File: config.mk
export PLATFORM = asap7
export DESIGN_NAME = key_scan_ps2
export DESIGN_NICKNAME = d
export VERILOG_FILES = /design/src/rtl/key_scan_ps2_pkg.sv /design/src/rtl/key_scan_ps2_rx.sv /design/src/rtl/key_scan_ps2.sv
export SDC_FILE = /design/constraint.sdc
export NUM_CORES = 1
export LEC_CHECK = 0
export ABC_AREA = 1
export ABC_CLOCK_PERIOD_IN_PS = 480
export BUFFER_PORTS_ARGS = -buffer_cell BUFx2_ASAP7_75t_R
export CELL_PAD_IN_SITES_DETAIL_PLACEMENT = 0
export CELL_PAD_IN_SITES_GLOBAL_PLACEMENT = 1
export CORE_MARGIN = 0.5
export CORE_UTILIZATION = 41
export CORNER = TC
export DETAILED_ROUTE_END_ITERATION = 6
export PLACE_DENSITY_LB_ADDON = 0.08
export SYNTH_ARGS = -nofsm -noshare
export SYNTH_HDL_FRONTEND = slang
export SYNTH_SLANG_ARGS = --single-unit
File: constraint.sdc
# times in ps, capacitances in fF
create_clock -name clk -period 480 [get_ports clk]
set_clock_uncertainty 5 [all_clocks]
set_input_delay 96 -clock clk [delete_from_list [all_inputs] [get_ports clk]]
set_output_delay 96 -clock clk [all_outputs]
set_load 0.5 [all_outputs]
File: src/rtl/key_scan_ps2_pkg.sv
// Shared PS/2 key-scan definitions: RAM address, special scan codes,
// receiver state encoding and the set-2 scan-code to ASCII table.
package key_scan_ps2_pkg;

    localparam logic [12:0] SCAN_ASCII_ADDR = 13'h0310;

    localparam logic [7:0] CODE_BRK    = 8'hF0;
    localparam logic [7:0] CODE_EXT    = 8'hE0;
    localparam logic [7:0] CODE_LSHIFT = 8'h12;
    localparam logic [7:0] CODE_RSHIFT = 8'h59;

    typedef enum logic [1:0] {
        ST_IDLE   = 2'd0,
        ST_DATA   = 2'd1,
        ST_PARITY = 2'd2,
        ST_STOP   = 2'd3
    } rx_state_t;

    // Returns 0 for codes with no printable mapping; letters shift to upper case.
    function automatic logic [7:0] scan_to_ascii(input logic [7:0] code, input logic shift);
        logic [7:0] r;
        r = '0;
        case (code)
            8'h1C: r = 8'h61;  8'h32: r = 8'h62;  8'h21: r = 8'h63;  8'h23: r = 8'h64;
            8'h24: r = 8'h65;  8'h2B: r = 8'h66;  8'h34: r = 8'h67;  8'h33: r = 8'h68;
            8'h43: r = 8'h69;  8'h3B: r = 8'h6A;  8'h42: r = 8'h6B;  8'h4B: r = 8'h6C;
            8'h3A: r = 8'h6D;  8'h31: r = 8'h6E;  8'h44: r = 8'h6F;  8'h4D: r = 8'h70;
            8'h15: r = 8'h71;  8'h2D: r = 8'h72;  8'h1B: r = 8'h73;  8'h2C: r = 8'h74;
            8'h3C: r = 8'h75;  8'h2A: r = 8'h76;  8'h1D: r = 8'h77;  8'h22: r = 8'h78;
            8'h35: r = 8'h79;  8'h1A: r = 8'h7A;
            8'h45: r = 8'h30;  8'h16: r = 8'h31;  8'h1E: r = 8'h32;  8'h26: r = 8'h33;
            8'h25: r = 8'h34;  8'h2E: r = 8'h35;  8'h36: r = 8'h36;  8'h3D: r = 8'h37;
            8'h3E: r = 8'h38;  8'h46: r = 8'h39;
            8'h29: r = 8'h20;  8'h5A: r = 8'h0D;  8'h66: r = 8'h08;
            default: r = '0;
        endcase
        if (shift && r >= 8'h61 && r <= 8'h7A) begin
            r = r - 8'h20;
        end
        return r;
    endfunction

endpackage

File: src/rtl/key_scan_ps2_rx.sv
// PS/2 frame receiver: line synchronizers, start/data/parity/stop FSM and
// inter-edge timeout; emits a one-cycle code_valid with each good byte.
module ps2_rx
    import key_scan_ps2_pkg::*;
#(
    parameter int unsigned TIMEOUT_CYC = 5000
) (
    input  logic       clk,
    input  logic       rst_n,
    input  logic       i_ps2_clk,
    input  logic       i_ps2_data,
    output logic       o_code_valid,
    output logic [7:0] o_code
);

    localparam int unsigned TW = (TIMEOUT_CYC > 1) ? $clog2(TIMEOUT_CYC) : 1;
    localparam logic [TW-1:0] TO_LAST = TW'(TIMEOUT_CYC - 1);

    logic            r_clk_s1, r_clk_s2, r_clk_s3;
    logic            r_dat_s1, r_dat_s2;
    rx_state_t       r_state, w_state_nxt;
    logic [2:0]      r_bit_cnt;
    logic [7:0]      r_shift;
    logic            r_parity;
    logic [TW-1:0]   r_to_cnt;
    logic            r_code_valid;
    logic [7:0]      r_code;
    logic            w_fall;
    logic            w_timeout;
    logic            w_frame_ok;

    assign w_fall    = r_clk_s3 & ~r_clk_s2;
    // An edge clears the counter, so it takes priority over an expiring timeout.
    assign w_timeout = (r_state != ST_IDLE) && !w_fall && (r_to_cnt == TO_LAST);

    always_ff @(posedge clk or negedge rst_n) begin
        if (!rst_n) begin
            r_clk_s1 <= 1'b1;
            r_clk_s2 <= 1'b1;
            r_clk_s3 <= 1'b1;
            r_dat_s1 <= 1'b1;
            r_dat_s2 <= 1'b1;
        end else begin
            r_clk_s1 <= i_ps2_clk;
            r_clk_s2 <= r_clk_s1;
            r_clk_s3 <= r_clk_s2;
            r_dat_s1 <= i_ps2_data;
            r_dat_s2 <= r_dat_s1;
        end
    end

    always_ff @(posedge clk or negedge rst_n) begin
        if (!rst_n) begin
            r_state <= ST_IDLE;
        end else begin
            r_state <= w_state_nxt;
        end
    end

    always_comb begin
        w_state_nxt = r_state;
        w_frame_ok  = 1'b0;
        if (w_timeout) begin
            w_state_nxt = ST_IDLE;
        end else if (w_fall) begin
            case (r_state)
                ST_IDLE:   if (!r_dat_s2) w_state_nxt = ST_DATA;
                ST_DATA:   if (r_bit_cnt == 3'd7) w_state_nxt = ST_PARITY;
                ST_PARITY: w_state_nxt = ST_STOP;
                ST_STOP: begin
                    w_state_nxt = ST_IDLE;
                    w_frame_ok  = r_dat_s2 && (^{r_shift, r_parity});
                end
                default:   w_state_nxt = ST_IDLE;
            endcase
        end
    end

    always_ff @(posedge clk or negedge rst_n) begin
        if (!rst_n) begin
            r_bit_cnt    <= '0;
            r_shift      <= '0;
            r_parity     <= 1'b0;
            r_code_valid <= 1'b0;
            r_code       <= '0;
        end else begin
            r_code_valid <= w_frame_ok;
            if (w_frame_ok) begin
                r_code <= r_shift;
            end
            if (w_fall && !w_timeout) begin
                case (r_state)
                    ST_IDLE:   r_bit_cnt <= '0;
                    ST_DATA: begin
                        r_shift   <= {r_dat_s2, r_shift[7:1]};
                        r_bit_cnt <= r_bit_cnt + 3'd1;
                    end
                    ST_PARITY: r_parity <= r_dat_s2;
                    default:   ;
                endcase
            end
        end
    end

    always_ff @(posedge clk or negedge rst_n) begin
        if (!rst_n) begin
            r_to_cnt <= '0;
        end else if (w_fall || w_timeout || r_state == ST_IDLE) begin
            r_to_cnt <= '0;
        end else begin
            r_to_cnt <= r_to_cnt + 1'b1;
        end
    end

    assign o_code_valid = r_code_valid;
    assign o_code       = r_code;

endmodule

File: src/rtl/key_scan_ps2.sv
// PS/2 keyboard scanner: decodes make/break/extended scan codes into the ASCII
// of the currently held key, presented at a fixed RAM address.
module key_scan_ps2
    import key_scan_ps2_pkg::*;
#(
    parameter logic [12:0] SCAN_ADDR   = SCAN_ASCII_ADDR,
    parameter int unsigned TIMEOUT_CYC = 5000
) (
    input  logic        clk,
    input  logic        rst_n,
    input  logic        ps2_clk,
    input  logic        ps2_data,
    output logic [12:0] key_ram_addr,
    output logic [31:0] key_ram_wdata,
    output logic        key_ram_wen
);

    logic       w_code_valid;
    logic [7:0] w_code;
    logic [7:0] w_ascii;
    logic       w_is_shift;

    logic       r_brk;
    logic       r_ext;
    logic       r_shift_key;
    logic [7:0] r_held;
    logic [7:0] r_wdata;
    logic       r_wen;

    ps2_rx #(
        .TIMEOUT_CYC (TIMEOUT_CYC)
    ) u_rx (
        .clk          (clk),
        .rst_n        (rst_n),
        .i_ps2_clk    (ps2_clk),
        .i_ps2_data   (ps2_data),
        .o_code_valid (w_code_valid),
        .o_code       (w_code)
    );

    assign w_ascii    = scan_to_ascii(w_code, r_shift_key);
    assign w_is_shift = (w_code == CODE_LSHIFT) || (w_code == CODE_RSHIFT);

    // Prefix codes only arm flags; the following code consumes and clears them.
    always_ff @(posedge clk or negedge rst_n) begin
        if (!rst_n) begin
            r_brk       <= 1'b0;
            r_ext       <= 1'b0;
            r_shift_key <= 1'b0;
            r_held      <= '0;
            r_wdata     <= '0;
            r_wen       <= 1'b0;
        end else if (w_code_valid) begin
            if (w_code == CODE_BRK) begin
                r_brk <= 1'b1;
            end else if (w_code == CODE_EXT) begin
                r_ext <= 1'b1;
            end else begin
                r_brk <= 1'b0;
                r_ext <= 1'b0;
                if (!r_ext) begin
                    if (!r_brk) begin
                        if (w_is_shift) begin
                            r_shift_key <= 1'b1;
                        end else if (w_ascii != '0) begin
                            r_wdata <= w_ascii;
                            r_wen   <= 1'b1;
                            r_held  <= w_code;
                        end
                    end else begin
                        if (w_is_shift) begin
                            r_shift_key <= 1'b0;
                        end else if (w_code == r_held) begin
                            r_wen <= 1'b0;
                        end
                    end
                end
            end
        end
    end

    assign key_ram_addr  = SCAN_ADDR;
    assign key_ram_wdata = {24'h0, r_wdata};
    assign key_ram_wen   = r_wen;

endmodule

* Word level (Yosys, flattened, before mapping) *
Memories as Yosys holds them, arrays and structs flattened.
Cells that the tools add are included.

operators by class
  add/subtract/negate cells = 3
  $lt $le $gt $ge = 2
  equality and inequality tests = 14
  muxes and demuxes = 23
  bitwise operators = 7
  reductions and logical operators = 27

operators by type and width
  operator                                                            count
  equality test 8 bit (second input constant)                         2
  2-to-1 mux 8 bit                                                    2
  2-to-1 mux 1 bit                                                    14
  AND reduction 7 bit                                                 2
  adder 13 x 1 -> 13 bit (second input constant)                      1
  equality test 13 bit (second input constant)                        1
  2-to-1 mux 13 bit                                                   1
  AND reduction 2 bit                                                 5
  XOR reduction 9 bit                                                 1
  equality test 8 x 5 -> 1 bit (second input constant)                1
  equality test 8 x 7 -> 1 bit (second input constant)                1
  equality test 8 bit                                                 1
  greater-or-equal comparator 8 x 7 -> 1 bit (second input constant)  1
  <= comparator 8 x 7 -> 1 bit (second input constant)                1
  2-to-1 mux 2 bit                                                    4
  case mux 2 bit (4 select lines)                                     1
  nonzero test 2 bit                                                  4
  nonzero test 8 bit                                                  1
  subtractor 8 x 6 -> 8 bit (second input constant)                   1
  logical AND 1 bit                                                   6
  inverter 1 bit                                                      6
  case mux 3 bit (2 select lines)                                     1
  AND reduction 5 bit                                                 1
  equality test 2 bit (second input constant)                         2
  12 further kinds                                                    15

word-level totals
  flip-flop bits (word level) = 61
  ROM bits = 896
  input port bits = 4
  output and inout bits = 46
  logic and storage cells = 95
  memories = 1

memories
  name              words  bits a word  rd ports  clocked after memory_dff  wr ports  RTL line                source
  (name not given)  128    7            1         0                         0         key_scan_ps2_pkg.sv:23  case (code)

* Logic depth before layout (Yosys ltp) *
Gate-level depths: netlist of the first run.
An unclocked memory read counts as a cell.

  word-level depth = 10
  mapped depth = 12
  depth with buffers taken out = 10

* By module *
Synthesis of the first run repeated with hierarchy kept, for this count alone.

unflattened totals
  cell total of the unflattened synthesis = 551
  area, all modules = 70.538 sq um

modules (own cells, without submodules)
  module        times used  cells an instance  area each (sq um)  seq. area each (sq um)
  key_scan_ps2  1           319                37.704             7.203
  ps2_rx        1           232                32.834             15.542

* Worst setup path after synthesis of the first run *
OpenSTA, ideal clock, no wires.

  kind = reg2reg
  start point = reg u_rx.r_code[4] (netlist: u_rx.o_code[4])
  end point = reg r_held[0]
  library setup time = 28.5 ps
  arrival = 274.9 ps
  data required time = 446.5 ps
  setup slack = 171.6 ps
  stages on the path, launching flop included = 11
  buffers on the path = 3
  clock period less this slack = 308.4 ps
  path through = DFFASRHQNx1 -> BUFx6f -> NAND2x2 -> NOR2x1 -> AOI21x1 -> NAND2x2 -> NOR3x2 -> OAI21x1 -> BUFx6f -> BUFx12f -> OAI21x1

on the way
  cells in the longest elaborated chain, start to end = 8
  elaborated cells between the ends (all ways) = 18
  those cells by class = 1 x add/sub; 2 x order compare; 4 x eq/ne; 2 x mux; 3 x bitwise; 5 x reduce/logical; 1 x memory

RTL lines
  element                                     RTL line                source
  start: declaration                          key_scan_ps2_rx.sv:27   logic [7:0] r_code;
  start signal: assignment                    key_scan_ps2_rx.sv:89   r_code <= r_shift;
  memory read (128 x 7 bit)                   n/a
  2-to-1 mux 8 bit                            key_scan_ps2_pkg.sv:23
  greater-or-equal comparator 8 x 7 -> 1 bit  key_scan_ps2_pkg.sv:37  if (shift && r >= 8'h61 && r <= 8'h7A) begin
  logical AND 1 bit (2 in series)             key_scan_ps2_pkg.sv:37
  2-to-1 mux 8 bit                            key_scan_ps2_pkg.sv:37
  nonzero test 8 bit                          key_scan_ps2.sv:65      end else if (w_ascii != '0) begin
  AND reduction 7 bit (no line) (*)           n/a
  end signal: assignment                      key_scan_ps2.sv:68      r_held <= w_code;
  end: declaration                            key_scan_ps2.sv:26      logic [7:0] r_held;

Every way passes the cells marked *; elsewhere a longest branch is shown, timed or not.
A chain may end at the register's enable or synchronous reset.

* Final worst setup path of the first run *
  start point = reg u_rx.r_code[4] (netlist: u_rx.o_code[4])
  end point = reg r_held[4]

on the way
  cells in the longest elaborated chain, start to end = 8
  elaborated cells between the ends (all ways) = 18
  those cells by class = 1 x add/sub; 2 x order compare; 4 x eq/ne; 2 x mux; 3 x bitwise; 5 x reduce/logical; 1 x memory

RTL lines
  element                                     RTL line
  memory read (128 x 7 bit)                   n/a
  2-to-1 mux 8 bit                            key_scan_ps2_pkg.sv:23
  greater-or-equal comparator 8 x 7 -> 1 bit  key_scan_ps2_pkg.sv:37
  logical AND 1 bit (2 in series)             key_scan_ps2_pkg.sv:37
  2-to-1 mux 8 bit                            key_scan_ps2_pkg.sv:37
  nonzero test 8 bit                          key_scan_ps2.sv:65
  AND reduction 7 bit (no line)               n/a

Parallel ways exist; a longest one is shown, timed or not.

==> results_dict.tcl, run 1 <==
set metrics [dict create \
    drc 0 \
    cts_made_buffers 9 \
    fin_util 0.453 \
    outcome "completed" \
    seq_area_sq_um 22.7 \
    area_growth_pct 8.05 \
    yosys_warnings 1 \
    grt-ovfl-total 0 \
    ir_drop_mv 1.60 \
    switching_power_uw 160 \
    setup_violations 0 \
    clk_pin_slew_ps 20 \
    fp.dieArea_sq_um 179 \
    p_leak_uw 0.0500 \
    cp-end-kind "flop" \
    m2_length_microns 397 \
    root_buffer "BUFx4" \
    clk_path_buf_depth 2 \
    fin_crit_sh 0.796 \
    postCtsSetupRepairBufs 0 \
    dr_total_vias 3856 \
    ys_types 37 \
    dr_wl_m3_microns 542 \
    seqPwrFrac 0.365 \
    core_sq_um 150 \
    fp.dieW_microns 13.4 \
    rsz0062_at_grt "false" \
    p_per_area_nw_per_um2 6070 \
    multiInputGateArea_sq_um 31.8 \
    numClockSinks 60 \
    p_sw_frac 0.388 \
    synthTopCellsByArea "DFFASRHQNx1, NAND2x1, OAI21x1" \
    yosys_register_bits 60 \
    fillers 815 \
    drive_above_1_share 0.169 \
    grtUsageTotal 0.0772 \
    power_uw 411 \
    hpwl_microns 799 \
    wl_microns 1030 \
    place_ws_ps 96.4 \
    regToRegSetupSlack_ps 98 \
    syn-instance-count 488 \
    num-nets-final 562 \
    seq_area_frac_synth 0.363 \
    critPathKind "reg2reg" \
    yosysTopAreaCellShare 0.363 \
    grt_max_degree 37 \
    antenna_cells 0 \
    rows 45 \
    mappedNetlistArea_sq_um 62.7 \
    synth_area_leader_cell "DFFASRHQNx1" \
    cts_max_level 3 \
    fin_crit_ps 382 \
    place_congestion 0.590 \
    critPathRequiredTime_ps 515 \
    cts_tree "done" \
    layout_commonest_cell "NAND2x1" \
    hold_violations 0 \
    combPwrFrac 0.368 \
    setup_slack_ps 97.9 \
    path_max_fanout 21 \
    start_kind "flop" \
    io_pins 50 \
    tightest_slew_ps 174 \
    dr.first_iter.drc_count 71 \
    p_clk_frac 0.267 \
    grt_pass1_wl_microns 1740 \
    cts_resized 0 \
    relSlewSlack 0.457 \
    drv_cap 0 \
    numPortBuffers 11 \
    synth-async-reset-ratio 1.00 \
    wl_per_cell_microns 1.59 \
    final-max-slew-violation-count 0 \
    ant_nets 0 \
    final_cell_mix "NAND2x1, INVx1, TIEHIx1, DFFASRHQNx1, NOR2x1" \
    grt_pass1_vias 3716 \
    fin_setup_tns_ps 0 \
    clock_latency_ps 62 \
    start_util 0.419 \
    yosys_most_used_dff "DFFASRHQNx1" \
    hold_path.class "in2reg" \
    postCtsHoldBufs 0 \
    intPower_uw 252 \
    syn_avg_cell_area_sq_um 0.128 \
    cp.arrival_ps 417 \
    via_per_inst 5.92 \
    die_h_microns 13.4 \
    clock.fmax_mhz 2620 \
    dr_wl_m4_microns 60 \
    drt_pass1_iterations 3 \
]
==> state kept, by name (all words and copies together), names as in the netlist, 2 cells and up <==
name            count
u_rx.r_to_cnt      13
r_held              8
u_rx.o_code         8
u_rx.r_shift        8
r_wdata             7
u_rx.r_bit_cnt      3
u_rx.r_state        2
==> Yosys cell counts, types with 2 or more instances <==
master       instances
AND2x2              13
AND2x4               2
AND3x1              16
AND4x1               2
AO21x1              20
AOI21x1             19
BUFx2               42
BUFx3                4
BUFx4f               3
BUFx6f               6
DFFASRHQNx1         60
INVx1               63
INVx2                3
INVx3                2
NAND2x1             69
NAND2x2              4
NAND3x1              7
NOR2x1              47
NOR2x2               5
NOR3x1               6
OA21x2              14
OAI21x1             42
OR2x2                2
OR3x1                9
XNOR2x2             12
XOR2x1               4
XOR2x2               2
==> power by group through the flow <==
stage               registers [uW]  clock network (uW)  logic, uW
floorplan                      146                   0        149
global placement               153                   0        151
detailed placement             153                   0        152
CTS                            150                 112        152
global route                   152                 117        160
finish                         150                 110        151
==> final timing paths <==
| kind | from | endpoint | cells after the start |
|---|---|---|---|
| worst max register to register | u_rx.o_code[4] | r_held[4] | 9 |
| worst min-delay path | ps2_clk | u_rx.r_clk_s1 | 1 |
| max in group asynchronous | rst_n | r_held[2] | 2 |
| worst min register to register | u_rx.r_clk_s1 | u_rx.r_clk_s2 | 1 |
| worst max-delay path | u_rx.o_code[4] | r_held[4] | 9 |
| min in group asynchronous | rst_n | u_rx.r_to_cnt[7] | 1 |
==> layout make-up <==
cell class              instances  area share
clock buffers                  13      0.0228
multi-input cells             301       0.469
repair buffers                 19      0.0222
clock inverters                 1     0.00108
well taps                      90      0.0388
inverters                      69      0.0467
tie cells                      98      0.0633
flip-flops and latches         60       0.336
==> metrics by stage <==
step	cells	hold WS (ps)	area, sq um
detailed placement	637	43.2	66.1
CTS	651	25.7	67.7
finish	651	28.7	67.7
global route	651	22.7	67.7
floorplan	584	41.6	66.9
global placement	637	43.9	66.1
==> critical path: stages, from the launching register on <==
cell and delay, ps:
DFFASRHQNx1 116, NOR2x1 48, INVx1 33, NOR3x1 23, OAI21x1 17, NAND2x1 16, OAI21x1 18, BUFx3 48
NAND2x1 20, OAI21x1 11
==> metal layers <==
metal / share of wire / up-vias / track usage
M1: - / 1520 / -
M7: 0 / - / 0
M6: 0 / 0 / 0
M4: 0.058 / 44 / 0.0218
M3: 0.52 / 149 / 0.158
M2: 0.38 / 2143 / 0.171
M5: 0.032 / 0 / 0.0257
==> cell families after synthesis <==
kind of cell    count (synthesis)  synth area share
simple gates                  185             0.289
buf+inv                       125             0.129
xor+xnor                       18            0.0470
flops                          60             0.363
compound gates                 98             0.171
other cells                     2           0.00140
Power figures use the tool's default switching activity.
==> run 2: changes to the inputs <==
--- a/config.mk
+++ b/config.mk
@@ -5,8 +5,8 @@
 export SDC_FILE = /design/constraint.sdc
 export NUM_CORES = 1
 export LEC_CHECK = 0
-export ABC_AREA = 1
-export ABC_CLOCK_PERIOD_IN_PS = 480
+export ABC_AREA = 0
+export ABC_CLOCK_PERIOD_IN_PS = 370
 export BUFFER_PORTS_ARGS = -buffer_cell BUFx2_ASAP7_75t_R
 export CELL_PAD_IN_SITES_DETAIL_PLACEMENT = 0
 export CELL_PAD_IN_SITES_GLOBAL_PLACEMENT = 1
==> constraint.sdc (replaced) <==
# times in ps, capacitances in fF
create_clock -name clk -period 370 [get_ports clk]
set_clock_uncertainty 5 [all_clocks]
set_input_delay 74 -clock clk [delete_from_list [all_inputs] [get_ports clk]]
set_output_delay 74 -clock clk [all_outputs]
set_load 0.5 [all_outputs]
==> run 2 against run 1 <==
  * Sequential share of layout area rose by 2.2 points
  * First-iteration DRC count rose by 32%
  * Non-clock buffer count rose by 16
==> results_dict.tcl, run 2 <==
set metrics [dict create \
    outcome "completed" \
    mappedNetlistArea_sq_um 56.3 \
    final-max-slew-violation-count 0 \
    cts_max_level 3 \
    grt-ovfl-total 0 \
    rows 43 \
    relSlewSlack 0.504 \
    path_max_fanout 16 \
    num-nets-final 503 \
    seq_area_frac_synth 0.404 \
    synth-async-reset-ratio 1.00 \
    stdcell_area_sq_um 63.5 \
    ir_drop_mv 2.85 \
    clk_pin_slew_ps 19 \
    crit_path_frequent_cell "OA21x2" \
    synthMostInstantiatedCell "DFFASRHQNx1" \
    largest_reg_flops 13 \
    die_h_microns 12.7 \
    clk_path_buf_depth 2 \
    place_congestion 0.546 \
    setup_slack_ps 17.5 \
    drv_cap 0 \
    hold_path.class "in2reg" \
    critPathMaxStageDelay_ps 86 \
    power_uw 905 \
    cts_tree "done" \
    worst_hold_slack_ps 7.61 \
    regToRegSetupSlack_ps 17 \
    start_kind "flop" \
    grtUsageTotal 0.0832 \
    dr_total_vias 3738 \
    critPathRequiredTime_ps 409 \
    yosysTopAreaCellShare 0.404 \
    rr_startpoint "u_rx.o_code[4]" \
    yosys_register_bits 60 \
    hpwl_microns 769 \
    hold_violations 0 \
    drive_above_1_share 0.288 \
    cp_slowest_cell "DFFASRHQNx1" \
    fin_crit_ps 353 \
    drc 0 \
    ys_top_cells_by_count "DFFASRHQNx1, BUFx2, NAND2x1" \
    p_leak_uw 0.0460 \
    r2r-end "r_held[4]" \
    core_sq_um 135 \
    numClockSinks 60 \
    clock_latency_ps 62 \
    wl_per_cell_microns 1.75 \
    final_cell_mix "TIEHIx1, DFFASRHQNx1, NAND2x1, TIELOx1, OA21x2" \
    syn-instance-count 417 \
    fp.dieW_microns 12.7 \
    cp_cell_sequence "BUFx3 > OR3x1 > AO21x1 > AO32x1 > OA21x2 > BUFx6f > NAND2x1 > OA21x2" \
    cts_made_buffers 9 \
    grt_max_degree 32 \
    synthTopCellsByArea "DFFASRHQNx1, NAND2x1, BUFx2" \
    critPathCapture "r_held[4]" \
    largest-register "u_rx.r_to_cnt" \
    layout_commonest_cell "TIEHIx1" \
    fin_setup_tns_ps 0 \
    cp.arrival_ps 392 \
    area_growth_pct 12.9 \
    root_buffer "BUFx4" \
    cp-end-kind "flop" \
    grt_pass1_wl_microns 1700 \
    clock.fmax_mhz 2840 \
    startpoint "u_rx.o_code[4]" \
    grt_pass1_vias 3482 \
    antenna_cells 0 \
    yosys_most_used_dff "DFFASRHQNx1" \
    ant_nets 0 \
    setup_violations 0 \
    p_per_area_nw_per_um2 14200 \
    synth_area_leader_cell "DFFASRHQNx1" \
    drt_pass1_iterations 4 \
    start_util 0.415 \
    fin_crit_sh 0.953 \
    via_per_inst 6.35 \
    fp.dieArea_sq_um 162 \
    io_pins 50 \
    syn_avg_cell_area_sq_um 0.135 \
    dr.first_iter.drc_count 94 \
    placed_cell_area_sq_um 61.4 \
    ys_types 38 \
    numPortBuffers 11 \
    tightest_slew_ps 159 \
    critPathKind "reg2reg" \
    place_ws_ps 6.26 \
    wl_microns 1030 \
    rsz0062_at_grt "false" \
    yosys_warnings 1 \
    ff2ff_path_depth 8 \
]
[run 2: cell count changes in the layout (fill, tap and decap cells not counted), moves of 17 or more]
cell and change:
INVx1 -35, NAND2x1 -26, NOR2x1 -33, OA21x2 +17, OAI21x1 -35
[run 2: report_power, final]
part	switching [uW]	total, uW	internal, uW
registers	51.3	259	208
clock network	66.1	155	89.2
logic	245	490	246
total	362	905	543
[run 2: metal layers]
metal | track usage | wire length, microns
M2 | 0.180 | 397
M7 | 0 | 0
M4 | 0.0281 | 73
M6 | 0 | 0
M5 | 0.0288 | 31
M3 | 0.171 | 528
[run 2: final cells by class]
cell class | count | area, sq um
multi-input combinational | 263 | 27.4
tie | 98 | 4.29
inverter | 32 | 1.46
fill | 745 | 71.9
tap | 86 | 2.51
timing repair buffer | 35 | 3.31
sequential | 60 | 22.7
clock buffer | 15 | 1.82
[run 2: logic make-up after synthesis]
family / Yosys count / share of synthesized area
XOR/XNOR: 18 / 0.0516
AO/OA/AOI/OAI: 99 / 0.198
AND/OR/NAND/NOR: 146 / 0.238
buffers and inverters: 92 / 0.107
flip-flops: 60 / 0.404
other: 2 / 0.00155
[run 2: what timing repair did]
action / in CTS / in global routing
resized for setup: 0 / 2
hold buffers: 0 / 0
setup endpoints to repair: 0 / 10
setup buffers: 0 / 3
[run 2: critical path, delay by kind of cell (launching register included)]
kind                   cells  cell delay [ps]
AO/OA/AOI/OAI              4              119
AND/OR/NAND/NOR            2               47
flip-flops                 1               86
buffers and inverters      2               74
[run 2: worst min-delay path by stage]
| stage | end | cells after the start | from |
|---|---|---|---|
| after global routing | u_rx.r_clk_s1 | 1 | ps2_clk |
| after floorplan | u_rx.r_clk_s2 | 1 | u_rx.r_clk_s1 |
| final | u_rx.r_clk_s1 | 1 | ps2_clk |
| after CTS | u_rx.r_clk_s1 | 1 | ps2_clk |
| after global placement | u_rx.r_dat_s2 | 1 | u_rx.r_dat_s1 |
| after detailed placement | u_rx.r_dat_s2 | 1 | u_rx.r_dat_s1 |
[run 2: stage by stage]
stage               std cells  utilization
finish                    589        0.469
global route              589        0.469
CTS                       586        0.467
detailed placement        571        0.453
global placement          571        0.453
floorplan                 513            -
==> run 3: changes to the inputs <==
--- a/config.mk
+++ b/config.mk
@@ -5,7 +5,7 @@
 export SDC_FILE = /design/constraint.sdc
 export NUM_CORES = 1
 export LEC_CHECK = 0
-export ABC_AREA = 0
+export ABC_AREA = 1
 export ABC_CLOCK_PERIOD_IN_PS = 370
 export BUFFER_PORTS_ARGS = -buffer_cell BUFx2_ASAP7_75t_R
 export CELL_PAD_IN_SITES_DETAIL_PLACEMENT = 0
@@ -14,7 +14,7 @@
 export CORE_UTILIZATION = 41
 export CORNER = TC
 export DETAILED_ROUTE_END_ITERATION = 6
-export PLACE_DENSITY_LB_ADDON = 0.08
+export PLACE_DENSITY = 0.76
 export SYNTH_ARGS = -nofsm -noshare
 export SYNTH_HDL_FRONTEND = slang
 export SYNTH_SLANG_ARGS = --single-unit
==> constraint.sdc (replaced) <==
# times in ps, capacitances in fF
create_clock -name clk -period 370 [get_ports clk]
set_clock_uncertainty 5 [all_clocks]
set_input_delay 74 -clock clk [delete_from_list [all_inputs] [get_ports clk]]
set_output_delay 74 -clock clk [all_outputs]
set_load 5 [all_outputs]
==> run 3 against run 2 <==
  * Utilization is 1.1 points lower
  * Hold slack better by 15 ps
  * Sequential cell count is the same
  * Final area increased by 7.8%
  * Power is 40% lower
  * First-iteration DRC count is 47% lower
  * Critical path depth increased by 2
  * Clock power decreased by 5%
  * Sequential share of layout area decreased by 2.6 points
  * Die area is 10% higher
  * Cell count up 12%
  * Wire length down 4.8%
  * Largest cell class unchanged
==> results_dict.tcl, run 3 (synthesis results as in run 1) <==
set metrics [dict create \
    outcome "completed" \
    numPortBuffers 11 \
    io_pins 50 \
    fillers 778 \
    clock.fmax_mhz 2870 \
    root_buffer "BUFx4" \
    start_kind "flop" \
    place_congestion 0.571 \
    grt_util_m3 0.155 \
    relSlewSlack 0.465 \
    ff2ff_path_depth 10 \
    rows 45 \
    setup_violations 0 \
    fin_cells 659 \
    hold_violations 0 \
    grt_pass1_wl_microns 1700 \
    tightest_slew_ps 171 \
    dp_cells 641 \
    layout_commonest_cell "NAND2x1" \
    drive_above_1_share 0.181 \
    cp.arrival_ps 398 \
    postCtsSetupRepairBufs 0 \
    area_growth_pct 9.31 \
    largest-register "u_rx.r_to_cnt" \
    grt-ovfl-total 0 \
    ant_nets 0 \
    drc 0 \
    multiInputGateArea_sq_um 31.8 \
    critPathCapture "r_held[6]" \
    die_h_microns 13.4 \
    ir_drop_mv 2.38 \
    final-max-slew-violation-count 0 \
    regToRegSetupSlack_ps 22 \
    num-nets-final 568 \
    cp-end-kind "flop" \
    cts_made_buffers 9 \
    antenna_cells 0 \
    clk_path_buf_depth 2 \
    start_util 0.419 \
    grt_use_m4 0.0231 \
    p_leak_uw 0.0516 \
    drt_pass1_iterations 4 \
    hold_path.class "in2reg" \
    fp.dieW_microns 13.4 \
    largest_reg_flops 13 \
    path_max_fanout 18 \
    drv_cap 0 \
    critPathKind "reg2reg" \
    fin_setup_tns_ps 0 \
    via_per_inst 5.67 \
    cts_tree "done" \
    grt_max_degree 38 \
    startpoint "u_rx.o_code[3]" \
    setup_slack_ps 21.7 \
    p_per_area_nw_per_um2 7990 \
    fp.dieArea_sq_um 179 \
    grt_pass1_vias 3731 \
    wl_microns 982 \
    top_usage_layer "M2" \
    clk_pin_slew_ps 21 \
    dr_total_vias 3735 \
    hpwl_microns 770 \
    r2r-end "r_held[6]" \
    seq_area_sq_um 22.7 \
    cts_max_level 3 \
    rsz0062_at_grt "false" \
    grt_util_m2 0.160 \
    place_ws_ps 24.4 \
    wl_per_cell_microns 1.49 \
    rr_startpoint "u_rx.o_code[3]" \
    final_cell_mix "NAND2x1, INVx1, TIEHIx1, DFFASRHQNx1, NOR2x1" \
    core_sq_um 150 \
    fin_crit_ps 348 \
    critPathRequiredTime_ps 419 \
    dr.first_iter.drc_count 50 \
    grtUsageTotal 0.0749 \
    fin_crit_sh 0.941 \
    numClockSinks 60 \
    clock_latency_ps 63 \
]
-- run 3: changes by cell type in the layout (fill, tap and decap cells not counted), moves of 9 or more --
| cell | before | now |
|---|---|---|
| INVx1 | 28 | 63 |
| OAI21x1 | 7 | 42 |
| NOR2x1 | 14 | 47 |
| NAND2x1 | 43 | 69 |
| OA21x2 | 31 | 14 |
| AND2x2 | 22 | 13 |
| AND4x1 | 11 | 2 |
-- run 3: what timing repair did --
item,CTS,global route
setup endpoints to repair,0,0
endpoints found under the hold margin,0,2
resized for setup,0,0
hold buffers,0,2
-- run 3: worst min path at each step --
stage	startpoint	endpoint	cells after the start	slack (ps)
2_1_floorplan	u_rx.r_clk_s1	u_rx.r_clk_s2	1	42
3_3_place_gp	u_rx.r_dat_s1	u_rx.r_dat_s2	1	43
3_5_place_dp	u_rx.r_dat_s1	u_rx.r_dat_s2	1	43
4_1_cts	ps2_data	u_rx.r_dat_s1	1	2
5_1_grt	ps2_data	u_rx.r_dat_s1	2	16
6_report	ps2_data	u_rx.r_dat_s1	2	22
-- run 3: stage by stage --
| step | utilization | area, sq um | power, uW | hold slack, ps |
|---|---|---|---|---|
| detailed placement | 0.445 | 66.6 | 405 | 42.5 |
| floorplan | - | 66.9 | 395 | 41.6 |
| CTS | 0.457 | 68.4 | 553 | 2.30 |
| global placement | 0.445 | 66.6 | 403 | 42.6 |
| finish | 0.458 | 68.5 | 547 | 22.5 |
| global route | 0.458 | 68.5 | 572 | 16.3 |
-- run 3: where the power goes --
group          leakage, uW  switching (uW)  internal (uW)  total [uW]
clock network      0.00212            69.8           76.8         147
logic               0.0405             121           88.3         209
registers          0.00895            29.7            162         192
-- run 3: final cells by class --
class,instances,area share
clock buffers,14,0.0226
clock inverters,2,0.00277
inverters,69,0.0462
multi-input cells,301,0.464
flip-flops and latches,60,0.332
well taps,90,0.0383
tie cells,98,0.0626
repair buffers,25,0.0317
-- run 3: per-layer routing --
metal | vias to the layer above | wire, microns
M1 | 1534 | -
M2 | 2012 | 371
M3 | 144 | 512
M4 | 45 | 61
M5 | 0 | 36
M6 | 0 | 0
M7 | - | 0
-- run 3: critical path, stage by stage (launching register included) --
cell and delay (ps):
DFFASRHQNx1 64, BUFx3 42, NAND2x2 37, NOR2x2 27, AOI21x1 26, NAND2x2 20
NOR3x2 17, OAI21x1 15, BUFx3 39, NAND2x1 25, OAI21x1 13
